===== src/rtl/bin2bcd_pkg.sv =====
// Shared definitions for the sequential binary-to-BCD converter: FSM state
// encoding, BCD digit geometry, the add-3 correction constants, and the
// elaboration-time digit-count check.
package bin2bcd_pkg;

  typedef enum logic [1:0] {
    IDLE  = 2'd0,
    SHIFT = 2'd1,
    DONE  = 2'd2
  } state_t;

  localparam int DIGIT_W = 4;

  // A digit at or above this value would exceed 9 after the next doubling,
  // so it gets ADJ_OFFSET added before the shift.
  localparam logic [DIGIT_W-1:0] ADJ_THRESHOLD = 4'd5;
  localparam logic [DIGIT_W-1:0] ADJ_OFFSET    = 4'd3;

  // True when ndig decimal digits can hold the largest nbits-wide operand,
  // i.e. 10^ndig > 2^nbits - 1.
  function automatic bit ndig_fits(input int nbits, input int ndig);
    longint unsigned p10;
    longint unsigned maxv;
    p10  = 64'd1;
    maxv = (64'd1 << nbits) - 64'd1;
    for (int i = 0; i < ndig; i++) begin
      p10 = p10 * 64'd10;
    end
    return (p10 > maxv);
  endfunction

endpackage


===== src/rtl/bcd_digit_adj.sv =====
// Single-digit add-3 correction cell for double-dabble: a digit of 5 or more
// gets 3 added so that the following left shift carries correctly into the
// next decimal digit. Purely combinational.
module bcd_digit_adj
  import bin2bcd_pkg::*;
(
  input  logic [DIGIT_W-1:0] din,
  output logic [DIGIT_W-1:0] dout
);

  // Conditional add-3; inputs are always 0-9 so the sum never wraps.
  always_comb begin
    dout = din;
    if (din >= ADJ_THRESHOLD) begin
      dout = din + ADJ_OFFSET;
    end
  end

endmodule


===== src/rtl/bin2bcd_seq.sv =====
// Sequential binary-to-BCD converter (shift-and-add-3, one bit per clock).
// Accepts an operand through start/ready, shifts NBITS times, then presents
// the packed BCD result with a one-cycle done pulse. The result register holds
// its value between conversions.
// Optional feature: define BIN2BCD_BLANKING_EN to add the registered
// leading-zero mask output `blank`.
module bin2bcd_seq
  import bin2bcd_pkg::*;
#(
  parameter int NBITS = 8,
  parameter int NDIG  = 3
) (
  input  logic                    clk,
  input  logic                    resetn,
  input  logic                    start,
  input  logic [NBITS-1:0]        bin,
  output logic                    ready,
  output logic                    done,
  output logic [DIGIT_W*NDIG-1:0] bcd
`ifdef BIN2BCD_BLANKING_EN
  ,
  output logic [NDIG-1:0]         blank
`endif
);

  localparam int BCD_W = DIGIT_W * NDIG;
  localparam int CNT_W = $clog2(NBITS + 1);
  localparam logic [CNT_W-1:0] CNT_LOAD = CNT_W'(NBITS);
  localparam logic [CNT_W-1:0] CNT_LAST = CNT_W'(1);

  // Reject digit counts that cannot represent the all-ones operand.
  if (!ndig_fits(NBITS, NDIG)) begin : g_ndig_check
    $fatal(1, "bin2bcd_seq: NDIG=%0d cannot hold 2^%0d-1", NDIG, NBITS);
  end

  state_t           state;
  logic [NBITS-1:0] bin_work;
  logic [BCD_W-1:0] bcd_work;
  logic [CNT_W-1:0] cnt;
  logic [BCD_W-1:0] bcd_adj;
  logic [BCD_W-1:0] bcd_next;

  // One correction cell per digit of the working BCD register.
  for (genvar g = 0; g < NDIG; g++) begin : g_digit
    bcd_digit_adj u_adj (
      .din  (bcd_work[g*DIGIT_W +: DIGIT_W]),
      .dout (bcd_adj[g*DIGIT_W +: DIGIT_W])
    );
  end

  // Corrected digits shifted left by one with the binary MSB entering bit 0.
  // The dropped top bit is always zero because NDIG covers the full range.
  assign bcd_next = BCD_W'({bcd_adj, bin_work[NBITS-1]});

`ifdef BIN2BCD_BLANKING_EN
  localparam logic [NDIG-1:0] BLANK_RST = ~NDIG'(1);

  logic [NDIG-1:0] blank_next;
  logic            higher_zero;

  // Leading-zero mask of the result being loaded; digit 0 is never blanked.
  always_comb begin
    blank_next  = '0;
    higher_zero = 1'b1;
    for (int i = NDIG - 1; i >= 1; i--) begin
      higher_zero   = higher_zero && (bcd_next[i*DIGIT_W +: DIGIT_W] == '0);
      blank_next[i] = higher_zero;
    end
  end
`endif

  // Control FSM with counter, working registers and registered outputs.
  always_ff @(posedge clk) begin
    if (!resetn) begin
      state    <= IDLE;
      ready    <= 1'b1;
      done     <= 1'b0;
      bcd      <= '0;
      bin_work <= '0;
      bcd_work <= '0;
      cnt      <= '0;
`ifdef BIN2BCD_BLANKING_EN
      blank    <= BLANK_RST;
`endif
    end else begin
      done <= 1'b0;
      case (state)
        IDLE: begin
          if (start) begin
            bin_work <= bin;
            bcd_work <= '0;
            cnt      <= CNT_LOAD;
            ready    <= 1'b0;
            state    <= SHIFT;
          end
        end
        SHIFT: begin
          bcd_work <= bcd_next;
          bin_work <= bin_work << 1;
          cnt      <= cnt - 1'b1;
          if (cnt == CNT_LAST) begin
            bcd   <= bcd_next;
            done  <= 1'b1;
            state <= DONE;
`ifdef BIN2BCD_BLANKING_EN
            blank <= blank_next;
`endif
          end
        end
        DONE: begin
          ready <= 1'b1;
          state <= IDLE;
        end
        default: begin
          ready <= 1'b1;
          state <= IDLE;
        end
      endcase
    end
  end

endmodule

===== config.mk =====
export PLATFORM = ihp-sg13g2
export DESIGN_NAME = bin2bcd_seq
export DESIGN_NICKNAME = d
export VERILOG_FILES = /design/src/rtl/bin2bcd_pkg.sv /design/src/rtl/bcd_digit_adj.sv /design/src/rtl/bin2bcd_seq.sv
export SDC_FILE = /design/constraint.sdc
export NUM_CORES = 1
export LEC_CHECK = 0
export BUFFER_PORTS_ARGS = -buffer_cell sg13g2_buf_2
export CAP_MARGIN = 20
export CORE_ASPECT_RATIO = 1.75
export CORE_MARGIN = 24
export CORE_UTILIZATION = 55
export CTS_CLUSTER_DIAMETER = 100
export CTS_CLUSTER_SIZE = 6
export DETAILED_ROUTE_END_ITERATION = 8
export PLACE_DENSITY = 0.77
export SLEW_MARGIN = 25
export SYNTH_ARGS = -nofsm -noshare
export SYNTH_HDL_FRONTEND = slang
export SYNTH_HIERARCHICAL = 1
export SYNTH_SLANG_ARGS = --single-unit

===== constraint.sdc =====
create_clock -name clk -period 1.1 [get_ports clk]
set_input_delay 0.22 -clock clk [delete_from_list [all_inputs] [get_ports clk]]
set_output_delay 0.22 -clock clk [all_outputs]
set_load 0.02 [all_outputs]

**Word level (Yosys, flattened, before mapping)**

Index checks and enable logic that the tools add are counted.

- Add/sub/neg operators: 4
- $mul: 0
- Divide/modulo/power cells: 0
- Magnitude comparators: 3
- Equality and inequality tests: 4
- Shift operators: 0
- Multiplexer cells: 15
- Bitwise operators: 1
- Reduce and logical (&&, ||, !) cells: 7

Operators by type and width:

| cell | number |
|---|---|
| $pmux W12 S2 | 1 |
| $pmux W8 S2 | 1 |
| $ge A4 B3 Y1 const B | 3 |
| $mux W12 | 1 |
| $mux W4 | 3 |
| $reduce_and A2 Y1 | 5 |
| $add A4 B2 Y4 const B | 2 |
| $mux W8 | 1 |
| $pmux W4 S2 | 1 |
| $eq A4 B1 Y1 const B | 1 |
| $mux W2 | 2 |
| $ne A2 B2 Y1 const B | 2 |
| $pmux W2 S2 | 1 |
| $sub A4 B1 Y4 const B | 1 |
| $add A3 B2 Y3 const B | 1 |
| $mux W3 | 1 |
| $eq A2 B1 Y1 const B | 1 |
| $logic_not A2 Y1 | 1 |
| $mux W1 | 2 |
| $pmux W1 S2 | 1 |
| $reduce_bool A2 Y1 | 1 |
| $not A1 Y1 | 1 |

- Register bits after elaboration: 40
- Bits in latches: 0
- Memory bits (writable): 0
- Memory bits (read-only): 0
- Memories kept: 0

**Longest topological paths before layout**

Gate-level depths: netlist of the first run.

- Depth in word-level cells: 3
- Depth in mapped cells: 5
- Mapped depth without buffers: 4

**Hierarchy**

Netlist of the first run, hierarchy kept.

By module, submodules not included:

| module | instances | cells an instance | area an instance (um^2) | seq. area each (um^2) |
|---|---|---|---|---|
| bin2bcd_seq | 1 | 204 | 3,616.1 | 1,959.6 |
| bcd_digit_adj | 3 | 13 | 143.3 | 0.0 |

**Worst setup path after synthesis of the first run**

Ideal clock, no wire load.

- Kind: register -> register
- From: register state[1]
- To: register bcd[0]
- Library setup time: 122 ps
- Data arrival time: 905 ps
- Data required time: 978 ps
- Path slack: 74 ps
- Cell stages (with the launch flop): 6
- Path buffers: 2
- Cells stage by stage: dfrbpq_1 buf_8 nand2b_2 nor3_2 buf_8 mux2_1

- Word-level cells in the longest chain between the ends: 2

RTL lines:

| what | line | source |
|---|---|---|
| start, declared | bin2bcd_seq.sv:36 | `state_t state;` |
| start signal, assigned | bin2bcd_seq.sv:75 | `state <= IDLE;` |
| start signal, assigned | bin2bcd_seq.sv:94 | `state <= SHIFT;` |
| start signal, assigned | bin2bcd_seq.sv:104 | `state <= DONE;` |
| $eq A2 B1 Y1 | bin2bcd_seq.sv:87 | `case (state)` |
| $reduce_and A2 Y1 (no line) | -- |  |
| end signal, assigned | bin2bcd_seq.sv:102 | `bcd <= bcd_next;` |
| end, declared | bin2bcd_seq.sv:19 | `output logic [DIGIT_W*NDIG-1:0] bcd` |

No other way between the ends.
A chain may end at the register's enable or synchronous reset.

**Final worst setup path of the first run**

- From: register state[1]
- To: register bcd[8]

Same word-level chain as after synthesis.

==> flow_summary.toml, run 1 <==
[cells_and_area]
final_cell_mix = "40 x dfrbpq_1, 40 x tiehi, 27 x buf_2"
final_util_pct = 66.7
area_growth_pct = 17.0
antenna_cells = 0
final_cells = 323
drive_above_1_share_pct = 14.6
nets = 336

[worst_setup_path]
critPathRequiredTime_ns = 1.21
crit_end = "bcd[8]"
worstSetupEndpointType = "flop"
crit_type = "reg2reg"
r2r_slack_ns = 0.09
slowest_stage = "dfrbpq_1"
rr_worst_depth = 4
r2r_end = "bcd[8]"
cp-start-kind = "flop"
critPathMaxFanout = 8
critical_path.startpoint = "state[1]"
arrival_ns = 1.12
r2r-start = "state[1]"
critPathMaxStageDelay_ns = 0.23
worstPathCellList = "nand2b_2, nor3_2, buf_1, mux2_1"

[timing]
worst-slew-pin-transition_ns = 0.230
rsz0062_at_grt = "false"
min_period_ns = 1.01
finalCritPeriodShare_pct = 91.8
hold_slack_ns = 0.170
fmax_ghz = 0.990
setup_tns_ns = 0
finalSetupViolations = 0
drv_slew = 0
hold_viol = 0
max_slew_margin_pct = 90.8
final.setup_skew_ns = 0.00427
drv_fanout = 0

[power_and_ir_drop]
p_seq_share_pct = 71.1
vdd_drop_max_mv = 3.85
internal_power_mw = 2.42
p_sw_share_pct = 16.2
powerDensity_nw_per_um2 = 614
p_leak_nw = 166
power_mw = 2.89
clkPwrFrac_pct = 21.0
combinationalPowerShare_pct = 7.9
p_sw_mw = 0.467

[floorplanning]
die_y_um = 161
row_count = 29
fp.dieW_um = 113
core_area_um2 = 7050
initial_core_util_pct = 57.1
io_pins = 25
tap_cells = 0
dieArea_um2 = 18200

[detailed_routing]
viasPerCell = 5.62
drc = 0
drt-total-wl_um = 6780
wl_per_cell_um = 21.0
first_pass_iters = 4
drtIter0Drc = 129
vias = 1814
ant_nets = 0

[placed_design]
hpwl_um = 5420
io_buffers = 24
gp_congestion = 0.476
dp_cells = 314

[clocking]
postCtsSetupBuffers = 0
clk_latency_ns = 0.22
cts.sinks = 40
ctsHoldBuffers = 0
post_cts_resized = 0
clkTransAtPathRegs_ns = 0.04
cts.path.max_buffers = 2
cts_buffers = 9
cts_tree = "done"
htreeDepth = 3
cts_root_buf = "buf_4"

[synthesis]
syn_area_um2 = 4020
synthCells = 241
ys_warn_count = 6
avgSynthCellArea_um2 = 16.7

[worst_hold_path]
hold_depth = 3
min_from = "bin[7]"
hold_class = "in2reg"

[job]
maxCapViolations = 0

[run_status]
status = "finished clean"

[grt]
gr-total-overflow = 0
grt_max_degree = 9
grt_pass1_vias = 1787
antenna_found_initial = 0
track_usage_pct = 5.65
grt_pass1_wl_um = 11200
## power groups by stage
stage	sequential (mW)	clock, mW	combinational, mW
2_1_floorplan	2.07	0	0.161
5_1_grt	2.06	0.683	0.257
3_3_place_gp	2.07	0	0.221
6_report	2.05	0.608	0.228
4_1_cts	2.05	0.630	0.225
3_5_place_dp	2.08	0	0.223
## stage by stage
step	area [um2]	setup WS [ns]
global placement	4570	0.125
global route	4700	0.0204
CTS	4700	0.0825
detailed placement	4570	0.0910
finish	4700	0.0900
floorplan	4310	0.0735
## per-layer routing
layer,up-vias,GRT usage (%),routed length (um)
Metal1,977,-,-
Metal2,787,16.6,4190
Metal3,50,7.03,2370
Metal4,0,0.0781,220
Metal5,-,0,0
## worst max-delay path: cells and delay by family, from the launching register on
family / cells / cell delay, ns
buffers and inverters: 1 / 0.19
flip-flops: 1 / 0.23
multiplexers: 1 / 0.20
AND/OR/NAND/NOR: 2 / 0.27
## worst min-delay path by stage
stage,endpoint
final,bin_work[7]
after global routing,bin_work[7]
after CTS,bin_work[7]
after detailed placement,bcd_work[0]
after global placement,bcd_work[0]
after floorplan,bcd_work[0]
## final cells by class
class,count,area [um2]
clock buffer,9,131
inverter,13,70.8
fill,378,2350
timing repair buffer,49,412
tie,40,290
sequential,40,1960
multi-input combinational,172,1840
## state kept, by name (all words and copies together) (netlist names)
register,cells
bcd,12
ready,1
cnt,4
done,1
state,2
bin_work,8
bcd_work,12
(Power assumes the default switching activity.)
==> run 2, diff against run 1 <==
CORE_UTILIZATION = 53   (was 55)
PLACE_DENSITY = 0.78   (was 0.77)
RECOVER_POWER = 100   (was default)
clock period = 0.8 ns   (was 1.1 ns; I/O delays follow)
==> flow_summary.toml, run 2 (synthesized netlist as in run 1, its figures left out) <==
[cells_and_area]
final_cell_mix = "55 x buf_1, 40 x tiehi, 38 x dfrbpq_1"
antenna_cells = 0
reg_top3 = "bcd (12), bcd_work (12), bin_work (8)"
final_util_pct = 73.0
nets = 372
final_common_cell = "buf_1"
final_cells = 366
drive_above_1_share_pct = 21.6
area_growth_pct = 30.9
fillers = 360

[clocking]
cts.path.max_buffers = 2
cts_root_buf = "buf_4"
clk_latency_ns = 0.22
cts_buffers = 9
htreeDepth = 3
cts_tree = "done"
ctsHoldBuffers = 0
cts.sinks = 40
clkTransAtPathRegs_ns = 0.05

[worst_setup_path]
r2r-start = "state[1]"
critical_path.startpoint = "state[1]"
worstSetupEndpointType = "flop"
critPathRequiredTime_ns = 0.91
crit_type = "reg2reg"
critPathMaxFanout = 7
cp-start-kind = "flop"
r2r_slack_ns = -0.13
arrival_ns = 1.04

[detailed_routing]
drc = 0
drtIter0Drc = 199
wl_metal3_um = 2520
wl_per_cell_um = 20.2
first_pass_iters = 4
viasPerCell = 5.33
vias = 1950
ant_nets = 0
metal4_length_um = 323
routedLengthmetal2_um = 4540
drt-total-wl_um = 7380

[grt]
antenna_found_initial = 0
grt_pass1_wl_um = 11900
gr-total-overflow = 0
grt_pass1_vias = 1976
track_usage_pct = 5.85
grt_max_degree = 9

[placed_design]
dp_slack_ns = -0.114
hpwl_um = 5750
gp_congestion = 0.477
dp_cells = 340
io_buffers = 24

[run_status]
violations = "setup timing"
status = "finished with violations"

[timing]
fmax_ghz = 1.07
min_period_ns = 0.931
drv_slew = 0
fin_ws_ns = -0.131
hold_viol = 0
finalCritPeriodShare_pct = 116
final.setup_skew_ns = 0.00647
rsz0062_at_grt = "true"
finalSetupViolations = 39
max_slew_margin_pct = 92.0
worst-slew-pin-transition_ns = 0.201
drv_fanout = 0

[power_and_ir_drop]
p_leak_nw = 148
powerDensity_nw_per_um2 = 804
vdd_drop_max_mv = 6.74

[floorplanning]
fp.dieW_um = 114
core_area_um2 = 7210
initial_core_util_pct = 55.8
die_y_um = 163
tap_cells = 0
dieArea_um2 = 18600
row_count = 29
io_pins = 25

[worst_hold_path]
min_from = "bin[2]"
hold_class = "in2reg"

[job]
maxCapViolations = 0
run 2: cell types whose count changed in the layout (fill, tap and decap cells not counted), moves of 8 or more:
cell / before / now
a21oi_1: 15 / 7
a21oi_2: 0 / 8
buf_1: 21 / 55
buf_8: 0 / 9
nand2_1: 22 / 10
nand2_2: 0 / 12
run 2: critical path: stages, from the launching register on:
cell      delay [ns]
dfrbpq_2        0.21
nand2b_2        0.12
nor3_2          0.19
buf_8           0.14
mux2_1          0.15
run 2: path summary, 6_finish.rpt:
kind | endpoint | cells past startpoint
min reg2reg | bin_work[6] | 2
max | bcd[6] | 4
min | bin_work[2] | 3
max reg2reg | bcd[6] | 4
run 2: repair_timing:
item / in CTS / in global routing
resized for setup: 9 / 26
pin swaps: 4 / 19
setup endpoints to repair: 40 / 40
setup buffers: 4 / 6
run 2: per-layer routing:
layer	track usage [%]	part of all wire, %
Metal2	17.3	62
Metal5	0	0
Metal3	7.11	34
Metal4	0.153	4.4
run 2: stage by stage:
step | TNS (ns) | cell area, um2 | hold slack (ns) | power, mW
4_1_cts | -2.63 | 5130 | 0.0986 | 4.23
3_5_place_dp | -2.83 | 4870 | 0.293 | 3.23
2_1_floorplan | -2.39 | 4370 | 0.271 | 3.09
3_3_place_gp | -2.21 | 4870 | 0.284 | 3.22
5_1_grt | -4.87 | 5260 | 0.0807 | 4.38
6_report | -2.92 | 5260 | 0.109 | 4.23
run 2: final cells by class:
class	instances	area (um2)	area share (%)
multi-input combinational	172	1930	36.7
timing repair buffer	85	826	15.7
inverter	13	70.8	1.34
clock buffer	16	181	3.45
sequential	40	1960	37.3
tie	40	290	5.52
run 2: power by group:
part	switching [mW]	internal, mW
sequential	0.0274	2.79
clock	0.461	0.510
combinational	0.226	0.218
total	0.715	3.52
